==> src/rtl/wrapping_decrement_counter.sv <==
// -----------------------------------------------------------------------------
// wrapping_decrement_counter
//
// Down-counter over the states 0..RANGE-1. Each update can subtract a
// variable step. An update that would go below zero wraps back into range.
// RANGE does not have to be a power of two. The block also provides a
// synchronous load and a registered one-cycle "wrapped" pulse. Typical uses
// are read-side or credit-return pointers, rewinding a circular buffer, and
// countdown timers.
//
// Optional feature: define WRAPPING_DECREMENT_COUNTER_LAP_EN to add the output
// "lap". This bit toggles on every wrapping update. {lap, count} then forms a
// phase-tagged pointer that can be compared with an incrementing pointer.
//
// Parameters:
//   RANGE        number of counter states (>= 2)
//   RANGE_LOG2   width of count / load_value
//   RESET_VALUE  count after reset (< RANGE)
//   MAX_STEP     largest legal step (1..RANGE)
//   STEP_WIDTH   width of step
//
// Ports:
//   clock        in   rising-edge clock
//   resetn       in   asynchronous active-low reset
//   decrement    in   subtract step this cycle
//   step         in   amount to subtract (0..MAX_STEP)
//   load_enable  in   overwrite count with load_value (has priority)
//   load_value   in   value to load; values >= RANGE load RANGE-1
//   count        out  registered counter value
//   wrapped      out  registered pulse: the previous update wrapped below 0
//   lap          out  (feature only) toggles on every wrapping update
// -----------------------------------------------------------------------------
module wrapping_decrement_counter #(
    parameter int RANGE       = 4,
    parameter int RANGE_LOG2  = $clog2(RANGE),
    parameter int RESET_VALUE = 0,
    parameter int MAX_STEP    = 1,
    parameter int STEP_WIDTH  = $clog2(MAX_STEP + 1)
) (
    input  logic                  clock,
    input  logic                  resetn,
    input  logic                  decrement,
    input  logic [STEP_WIDTH-1:0] step,
    input  logic                  load_enable,
    input  logic [RANGE_LOG2-1:0] load_value,
    output logic [RANGE_LOG2-1:0] count,
    output logic                  wrapped
`ifdef WRAPPING_DECREMENT_COUNTER_LAP_EN
    ,
    output logic                  lap
`endif
);

    // One extra bit of headroom, so the borrow of count - step is visible.
    localparam int EXT_WIDTH = RANGE_LOG2 + 1;

    localparam logic [EXT_WIDTH-1:0]  RANGE_EXT   = EXT_WIDTH'(RANGE);
    localparam logic [RANGE_LOG2-1:0] RANGE_LOW   = RANGE_LOG2'(RANGE);
    localparam logic [RANGE_LOG2-1:0] LAST_COUNT  = RANGE_LOG2'(RANGE - 1);
    localparam logic [RANGE_LOG2-1:0] RESET_COUNT = RANGE_LOG2'(RESET_VALUE);

    logic [RANGE_LOG2-1:0] r_count;
    logic                  r_wrapped;

    logic [EXT_WIDTH-1:0]  w_step_ext;
    logic [EXT_WIDTH-1:0]  w_diff;
    logic                  w_borrow;
    logic [RANGE_LOG2-1:0] w_dec_count;
    logic [RANGE_LOG2-1:0] w_load_count;
    logic [RANGE_LOG2-1:0] w_next_count;
    logic                  w_next_wrapped;

    // A negative difference means step > count. The MSB of the extended
    // difference is the borrow.
    assign w_step_ext = EXT_WIDTH'(step);
    assign w_diff     = {1'b0, r_count} - w_step_ext;
    assign w_borrow   = w_diff[EXT_WIDTH-1];

    // After a wrap the true result is count + RANGE - step, which lies in
    // [0, RANGE). The addition can therefore be done in RANGE_LOG2 bits.
    // For a power-of-two RANGE, RANGE_LOW is 0, so this collapses to plain
    // modular subtraction. Both kinds of RANGE use the same expression.
    assign w_dec_count = w_diff[RANGE_LOG2-1:0] + (w_borrow ? RANGE_LOW : '0);

    // An out-of-range load value saturates to the last legal state.
    assign w_load_count = ({1'b0, load_value} >= RANGE_EXT) ? LAST_COUNT : load_value;

    always_comb begin
        // NOTE: every output of this block gets a default first. Any path that
        // leaves a signal unassigned would otherwise infer a latch.
        w_next_count   = r_count;
        w_next_wrapped = 1'b0;
        if (load_enable) begin
            w_next_count = w_load_count;
        end else if (decrement) begin
            w_next_count   = w_dec_count;
            w_next_wrapped = w_borrow;
        end
    end

    // NOTE: state flops use non-blocking assignments. All flops then sample
    // pre-edge values, whatever order the blocks are evaluated in.
    always_ff @(posedge clock or negedge resetn) begin
        if (!resetn) begin
            r_count   <= RESET_COUNT;
            r_wrapped <= 1'b0;
        end else begin
            r_count   <= w_next_count;
            r_wrapped <= w_next_wrapped;
        end
    end

    assign count   = r_count;
    assign wrapped = r_wrapped;

`ifdef WRAPPING_DECREMENT_COUNTER_LAP_EN
    logic r_lap;

    // A load does not change lap. Only a wrapping decrement flips the phase.
    always_ff @(posedge clock or negedge resetn) begin
        if (!resetn) begin
            r_lap <= 1'b0;
        end else if (!load_enable && decrement && w_borrow) begin
            r_lap <= ~r_lap;
        end
    end

    assign lap = r_lap;
`endif

`ifndef SYNTHESIS
    a_step_legal : assert property (
        @(posedge clock) disable iff (!resetn)
        decrement |-> (EXT_WIDTH'(step) <= EXT_WIDTH'(MAX_STEP))
    ) else $error("wrapping_decrement_counter: step %0d exceeds MAX_STEP %0d", step, MAX_STEP);
`endif

endmodule

==> config.mk <==
export PLATFORM = ihp-sg13g2
export DESIGN_NAME = wrapping_decrement_counter
export DESIGN_NICKNAME = d
export VERILOG_FILES = /design/src/rtl/wrapping_decrement_counter.sv
export SDC_FILE = /design/constraint.sdc
export NUM_CORES = 1
export LEC_CHECK = 0
export BUFFER_PORTS_ARGS = -buffer_cell sg13g2_buf_2
export CAP_MARGIN = 20
export CORE_AREA = 18 18 81 84
export CTS_BUF_LIST = sg13g2_buf_2 sg13g2_buf_4 sg13g2_buf_8
export CTS_CLUSTER_SIZE = 6
export DETAILED_ROUTE_END_ITERATION = 16
export DIE_AREA = 0 0 99 102
export PLACE_DENSITY = 0.3
export SLEW_MARGIN = 10
export SYNTH_ARGS = -nofsm -noshare
export SYNTH_HDL_FRONTEND = slang
export SYNTH_SLANG_ARGS = --single-unit
==> constraint.sdc <==
create_clock -name clock -period 0.9 [get_ports clock]
set_clock_uncertainty 0.15 [all_clocks]
set_input_delay 0.18 -clock clock [delete_from_list [all_inputs] [get_ports clock]]
set_output_delay 0.18 -clock clock [all_outputs]
set_load 0.03 [all_outputs]
==> impl_metrics.ini, run 1 <==
[grt]
grtUsageTotal_pct = 1.001
initial_antenna_violation_count = 0
grt_start_max_net_pins = 6
first_global_vias = 142
grt_overflow = 0
global_route_wire_length_before_repair_um = 943

[sta]
setup_viol = 0
whs_ps = 57.75
setup_slack_ps = 70.46
layout_min_cycle_time_ps = 829.5
fin_setup_tns_ps = 0
tightestPinTransition_ps = 110.4
max_clock_freq_mhz = 1205
timing.slew.headroom_pct = 95.60
drv_slew = 0
finalHoldViolCount = 0
fanout_violations = 0
final_cycle_share_pct = 92.17
rsz0062_at_grt = no

[cts]
cts_hold_buffers = 0
cts_post_setup_buffers_inserted = 0
cts-buffers-inserted = 3
ctsLongestPathBuffers = 2
cts_tree = done
cts.repair.resized = 0
number_of_sinks_handled_by_clock_tree_synthesis = 3
root_buffer = sg13g2_buf_2
count_of_h_tree_levels_built_during_cts = 1
clkSlewWorstSetupHoldPaths_ps = 30
clk_latency_ps = 130

[placed_design]
pre_cts_setup_slack_ps = 46.54
io_buf_count = 9
place_congestion = 0.4707
dpl-instance-area_um2 = 319.3
dp_cells = 21

[yosys]
synth_area_leaders = sg13g2_dfrbpq_1, sg13g2_xor2_1, sg13g2_nand2_1, sg13g2_o21ai_1, sg13g2_nand3b_1
synth_top_area_share_pct = 61.83
synth.yosys.warnings = 1
synth.net_count = 19
synth_cells = 12
share_of_synthesized_area_occupied_by_flip_flops_and_latches_pct = 61.83
ys_flop_type = sg13g2_dfrbpq_1
synth.cells.most_frequent = sg13g2_dfrbpq_1, sg13g2_nand2_1, sg13g2_o21ai_1, sg13g2_xor2_1
count_of_state_elements_after_synthesis = 3
post_synth_num_cell_types = 6
synth_top_cell_by_area = sg13g2_dfrbpq_1
synthesis.area_um2 = 237.7
synth.avg_cell_area_um2 = 19.81

[routing]
detail_route.wl_per_cell_um = 26.40
total_number_of_vias = 124
remaining_drc_errors = 0
metal3RoutedLength_um = 490
wirelength_um = 660
route.antenna.remaining_nets = 0
routed_via_density = 4.960
routedLengthmetal2_um = 169
maxUsedRoutingLayer = Metal3
drt_iter0_markers = 11
drt_pre_antenna_iters = 2
detailroute.wirelength.metal4_um = 0

[critical_path]
critPathCaptureType = flop
worst_setup_path_category = flop to flop
crit_required_ps = 760
cp-start-kind = flop
arrival_time_of_the_worst_setup_path_ps = 690
worstSetupStartpoint = count[0]$_DFFE_PN0P_
reg2reg_from = count[0]$_DFFE_PN0P_
crit_slowest_cell = sg13g2_dfrbpq_1
critical_path_buf_inv_count = 0
critPathTopFamily = flip-flops
ordered_list_of_cells_on_the_worst_path = nand3b_1 -> xor2_1 -> o21ai_1
slowest_delay_ps = 190
maximum_fanout_count_along_the_critical_path = 3

[cells_and_area]
fin_area_um2 = 352.0
synthToLayoutAreaGrowth_pct = 48.09
final-instance-count-excl-fill = 25
layout-drive-gt1-share_pct = 48.00
n_antenna_cell = 0
nets = 33

[die]
placeableCoreArea_um2 = 4010
tapcell.inserted = 0
die_x_um = 99
floorplan.initialDensity_pct = 5.928
chipHeight_um = 102
die_area_um2 = 10100
std_cell_rows = 17
boundaryPins = 10

[power_and_ir_drop]
pwr-share-seq_pct = 55.6
max-vdd-ir-drop_mv = 1.436
switching_share_pct = 20.57
net-switching-power_mw = 0.07366
power.leakage_nw = 228.4
pwr-share-comb_pct = 13.7
pwr_density_cell_nw_per_um2 = 1018
share_of_power_burned_in_the_clock_network_pct = 30.7
power_report.internal_total_mw = 0.2843

[hold_path]
min_from = load_enable
holdCritPathClass = input pin to flop

[status]
result_of_the_run = finished clean

[flow_run]
max_cap_violations = 0
## logic make-up after synthesis
family           after synthesis  synth area share, %
AO/OA/AOI/OAI                  2                7.634
XOR/XNOR                       2                12.21
flip-flops                     3                61.83
AND/OR/NAND/NOR                5                18.32
## layout by cell type, fill, tap and decap left out, drive strengths merged
cell,synthesis,layout
nor3,1,1
buf,0,12
xor2,2,2
nand3b,1,1
o21ai,2,2
dfrbpq,3,3
inv,0,1
nand2,3,3
## registers in the layout, summed over array words and instances (netlist names)
register  count
count         2
wrapped       1
## worst reg2reg max path: stages (launching register included)
cell	delay [ps]
sg13g2_dfrbpq_1	190
sg13g2_nand3b_1	150
sg13g2_xor2_1	130
sg13g2_o21ai_1	90
## area by class of cell
class,count,area [um2]
Clock buffer,3,27.22
Clock inverter,1,5.443
Fill cell,311,3658
Multi-Input combinational cell,9,90.72
Sequential cell,3,147.0
Timing Repair Buffer,9,81.65
## per-layer routing
metal / up-vias / GRT usage (%)
Metal1: 68 / -
Metal4: 0 / 0
Metal2: 56 / 1.175
Metal5: - / 0
Metal3: 0 / 2.638
## final timing paths
check	slack, ps	endpoint	cells past startpoint
max reg2reg	70	count[1]$_DFFE_PN0P_	3
max	70	count[1]$_DFFE_PN0P_	3
min in group asynchronous	80	count[0]$_DFFE_PN0P_	1
min reg2reg	130	wrapped$_DFF_PN0_	1
max in group asynchronous	500	wrapped$_DFF_PN0_	1
min	60	wrapped$_DFF_PN0_	2
## power groups by stage
stage | combinational (mW) | clock, mW | sequential, mW
6_report | 0.0490 | 0.110 | 0.199
5_1_grt | 0.0536 | 0.121 | 0.200
4_1_cts | 0.0500 | 0.114 | 0.199
3_5_place_dp | 0.0493 | 0 | 0.201
3_3_place_gp | 0.0500 | 0 | 0.201
2_1_floorplan | 0.0139 | 0 | 0.212
## per-stage QoR
step | utilization, % | total power, mW
2_1_floorplan | - | 0.2255
3_3_place_gp | 7.964 | 0.2510
3_5_place_dp | 7.964 | 0.2499
4_1_cts | 8.778 | 0.3637
5_1_grt | 8.778 | 0.3746
6_report | 8.778 | 0.3582
(Power assumes the default switching activity.)
==> run 2, diff against run 1 <==
Settings changed: BUFFER_PORTS_ARGS -buffer_cell sg13g2_buf_2 to default, DONT_BUFFER_PORTS from default to 1.
==> impl_metrics.ini, run 2 (synthesized netlist as in run 1, its figures left out) <==
[cts]
root_buffer = sg13g2_buf_2
cts-buffers-inserted = 3
cts_tree = done
clkSlewWorstSetupHoldPaths_ps = 30
clk_latency_ps = 140
count_of_h_tree_levels_built_during_cts = 1
number_of_sinks_handled_by_clock_tree_synthesis = 3
ctsLongestPathBuffers = 2

[cells_and_area]
num-fill-cells = 317
final_common_cell = sg13g2_buf_1
commonest_cells_after_routing_fill_and_taps_aside = sg13g2_buf_1, sg13g2_nand2_1, sg13g2_buf_2, sg13g2_dlygate4sd3_1
layout-drive-gt1-share_pct = 17.39
n_antenna_cell = 0
synthToLayoutAreaGrowth_pct = 47.33
nets = 31
multi_input_area_um2 = 90.72
final-instance-count-excl-fill = 23
fin_area_um2 = 350.2
sequential_cell_area_um2 = 148.8
largest_register_ff_count = 2

[critical_path]
arrival_time_of_the_worst_setup_path_ps = 710
crit_slowest_cell = sg13g2_dlygate4sd3_1
critical_path_buf_inv_count = 1
maximum_fanout_count_along_the_critical_path = 4
slowest_delay_ps = 410
reg2reg_depth = 3
timing.critical_path.depth = 2
worst_setup_path_category = input pin to flop
critPathCaptureType = flop
flop_to_flop_setup_slack_ps = 70
ordered_list_of_cells_on_the_worst_path = dlygate4sd3_1 -> nor3_1
crit_required_ps = 750
critPathTopFamily = buffers and inverters
cp-start-kind = input pin

[sta]
fanout_violations = 0
drv_slew = 0
finalHoldViolCount = 0
final_cycle_share_pct = 94.83
setup_viol = 0
layout_min_cycle_time_ps = 853.5
tightestPinTransition_ps = 142.6
timing.slew.headroom_pct = 94.31
max_clock_freq_mhz = 1172
rsz0062_at_grt = yes

[power_and_ir_drop]
max-vdd-ir-drop_mv = 1.185
total_power_mw = 0.3609
power.leakage_nw = 226.8
pwr_density_cell_nw_per_um2 = 1031

[die]
chipHeight_um = 102
placeableCoreArea_um2 = 4010
boundaryPins = 10
die_area_um2 = 10100
die_x_um = 99
tapcell.inserted = 0
std_cell_rows = 17
floorplan.initialDensity_pct = 5.928

[status]
result_of_the_run = finished clean

[flow_run]
max_cap_violations = 0

[grt]
grt_start_max_net_pins = 5
initial_antenna_violation_count = 0
grt_overflow = 0
first_global_vias = 141
grtUsageTotal_pct = 1.252
global_route_wire_length_before_repair_mm = 1.173

[routing]
drt_pre_antenna_iters = 2
total_number_of_vias = 121
detail_route.wl_per_cell_um = 32.70
remaining_drc_errors = 0
drt_iter0_markers = 15
routed_via_density = 5.261
wirelength_um = 752
route.antenna.remaining_nets = 0

[placed_design]
io_buf_count = 0
place_congestion = 0.4598
dp_cells = 15
dpl-instance-area_um2 = 259.5

[hold_path]
worst_hold_path_cells = 2
holdCritPathClass = input pin to flop
[run 2: cell count changes in the layout (fill, tap and decap cells not counted)]
cell	before	now
sg13g2_buf_1	0	4
sg13g2_dfrbpq_2	0	1
sg13g2_dlygate4sd3_1	0	3
sg13g2_dfrbpq_1	3	2
sg13g2_buf_2	12	3
[run 2: timing repair]
action	in CTS	in global routing
hold buffers	3	0
endpoints found under the setup margin	0	1
setup buffers	0	1
endpoints found under the hold margin	6	0
gates resized for setup	0	1
[run 2: where the power goes]
group          internal [mW]  total [mW]  switching, mW
combinational         0.0223      0.0472         0.0248
sequential             0.195       0.202        0.00669
clock                 0.0683       0.112         0.0434
[run 2: path summary, 6_finish.rpt]
| path | startpoint | to |
|---|---|---|
| worst max-delay path | load_enable | wrapped$_DFF_PN0_ |
| worst min-delay path | load_value[0] | count[0]$_DFFE_PN0P_ |
| worst max register to register | count[0]$_DFFE_PN0P_ | count[1]$_DFFE_PN0P_ |
| worst min register to register | count[1]$_DFFE_PN0P_ | wrapped$_DFF_PN0_ |
| max in group asynchronous | resetn | wrapped$_DFF_PN0_ |
| min in group asynchronous | resetn | count[0]$_DFFE_PN0P_ |
[run 2: layer usage]
layer | wire length, um | GRT usage, %
Metal2 | 252 | 2.163
Metal3 | 500 | 2.750
Metal4 | 0 | 0
Metal5 | 0 | 0
[run 2: layout make-up]
type	count	area share, %
timing repair buffer	7	22.28
sequential	3	42.49
multi-input combinational	9	25.91
clock buffer	3	7.772
clock inverter	1	1.554
[run 2: per-stage QoR]
| stage | TNS, ps | hold WS, ps | utilization, % | setup WS (ps) |
|---|---|---|---|---|
| 5_1_grt | -3.335 | 7.191 | 8.733 | -3.335 |
| 2_1_floorplan | 0 | 88.72 | - | 41.45 |
| 3_5_place_dp | 0 | 94.69 | 6.471 | 63.02 |
| 6_report | 0 | 5.962 | 8.733 | 46.49 |
| 3_3_place_gp | 0 | 94.90 | 6.471 | 120.8 |
| 4_1_cts | 0 | 9.626 | 8.507 | 40.88 |
==> run 3, diff against run 2 <==
Settings changed: MAX_ROUTING_LAYER from default to Metal4, PLACE_DENSITY 0.3 to default.
==> impl_metrics.ini, run 3 (synthesized netlist as in run 1, its figures left out) <==
[status]
result_of_the_run = finished clean

[cts]
root_buffer = sg13g2_buf_2
cts_hold_buffers = 3
ctsLongestPathBuffers = 2
clkSlewWorstSetupHoldPaths_ps = 30
count_of_h_tree_levels_built_during_cts = 1
cts_tree = done
number_of_sinks_handled_by_clock_tree_synthesis = 3
cts_post_setup_buffers_inserted = 0
cts-buffers-inserted = 3
clk_latency_ps = 130
cts.repair.resized = 0

[critical_path]
critPathCaptureType = flop
arrival_time_of_the_worst_setup_path_ps = 710
cp-start-kind = input pin
crit_slowest_cell = sg13g2_dlygate4sd3_1
critical_path_buf_inv_count = 1
crit_required_ps = 740
ordered_list_of_cells_on_the_worst_path = dlygate4sd3_1 -> nor3_1
critPathTopFamily = buffers and inverters
maximum_fanout_count_along_the_critical_path = 3
worst_setup_path_category = input pin to flop
slowest_delay_ps = 390

[die]
chipHeight_um = 102
die_area_um2 = 10100
boundaryPins = 10
floorplan.initialDensity_pct = 5.928
placeableCoreArea_um2 = 4010
tapcell.inserted = 0
std_cell_rows = 17
die_x_um = 99

[cells_and_area]
largest_register_ff_count = 2
synthToLayoutAreaGrowth_pct = 50.38
fin_area_um2 = 357.4
layout-drive-gt1-share_pct = 13.04
final_common_cell = sg13g2_dlygate4sd3_1
nets = 31
commonest_cells_after_routing_fill_and_taps_aside = sg13g2_dlygate4sd3_1, sg13g2_nand2_1, sg13g2_buf_2, sg13g2_dfrbpq_1, sg13g2_buf_1
n_antenna_cell = 0

[power_and_ir_drop]
switching_share_pct = 20.27
pwr-share-seq_pct = 56.4
share_of_power_burned_in_the_clock_network_pct = 30.7
power.leakage_nw = 228.6
power_report.internal_total_mw = 0.2849
max-vdd-ir-drop_mv = 1.025
pwr_density_cell_nw_per_um2 = 1000
net-switching-power_mw = 0.07246
pwr-share-comb_pct = 12.9

[sta]
timing.slew.headroom_pct = 94.23
finalHoldViolCount = 0
setup_viol = 0
final_cycle_share_pct = 96.63
tightestPinTransition_ps = 144.6
fanout_violations = 0
rsz0062_at_grt = no
drv_slew = 0
fin_setup_tns_ps = 0
max_clock_freq_mhz = 1150
layout_min_cycle_time_ps = 869.6

[placed_design]
place.detailed.hpwl_um = 570.2
dpl-instance-area_um2 = 259.5
io_buf_count = 0
place_congestion = 0.6050

[routing]
total_number_of_vias = 119
detail_route.wl_per_cell_um = 30.00
drt_pre_antenna_iters = 2
remaining_drc_errors = 0
route.antenna.remaining_nets = 0
wirelength_um = 690
drt_iter0_markers = 20
routed_via_density = 5.174

[grt]
grt_start_max_net_pins = 4
initial_antenna_violation_count = 0
grtUsageTotal_pct = 1.469
global_route_wire_length_before_repair_um = 907
grt_overflow = 0
first_global_vias = 136

[hold_path]
holdCritPathClass = input pin to flop

[flow_run]
max_cap_violations = 0
run 3: final timing paths:
path,from,end,slack [ps],cells after the start
max,load_enable,wrapped$_DFF_PN0_,30,2
min,load_enable,count[1]$_DFFE_PN0P_,0.6,2
max reg2reg,count[0]$_DFFE_PN0P_,count[1]$_DFFE_PN0P_,80,3
min reg2reg,count[1]$_DFFE_PN0P_,wrapped$_DFF_PN0_,160,1
max in group asynchronous,resetn,wrapped$_DFF_PN0_,160,1
min in group asynchronous,resetn,count[0]$_DFFE_PN0P_,420,1
run 3: power by group through the flow:
stage / Sequential (mW) / Combinational (mW) / Clock (mW)
2_1_floorplan: 0.212 / 0.0139 / 0
3_3_place_gp: 0.203 / 0.0328 / 0
3_5_place_dp: 0.203 / 0.0338 / 0
4_1_cts: 0.201 / 0.0442 / 0.113
5_1_grt: 0.202 / 0.0496 / 0.122
6_report: 0.202 / 0.0462 / 0.110
run 3: final cells by class:
class / instances / area (um2)
fill: 310 / 3652
sequential: 3 / 147.0
timing repair buffer: 7 / 87.09
clock buffer: 3 / 27.22
clock inverter: 1 / 5.443
multi-input combinational: 9 / 90.72
run 3: through the flow:
stage | utilization [%] | power, mW | setup slack (ps) | hold slack [ps] | cells
global route | 8.914 | 0.3740 | 26.72 | 0.4504 | 23
global placement | 6.471 | 0.2353 | 112.8 | 93.74 | 15
detailed placement | 6.471 | 0.2369 | 81.89 | 98.67 | 15
floorplan | - | 0.2255 | 41.45 | 88.72 | 12
CTS | 8.507 | 0.3589 | 52.96 | 1.425 | 22
finish | 8.914 | 0.3575 | 30.35 | 0.6027 | 23
run 3: metal layers:
layer   global-route usage, %  vias to the layer above  wire length, um
Metal1                      -                       64                -
Metal2                  1.034                       55              140
Metal3                  2.973                        0              549
Metal4                      0                        0                0
Metal5                      -                        -                0
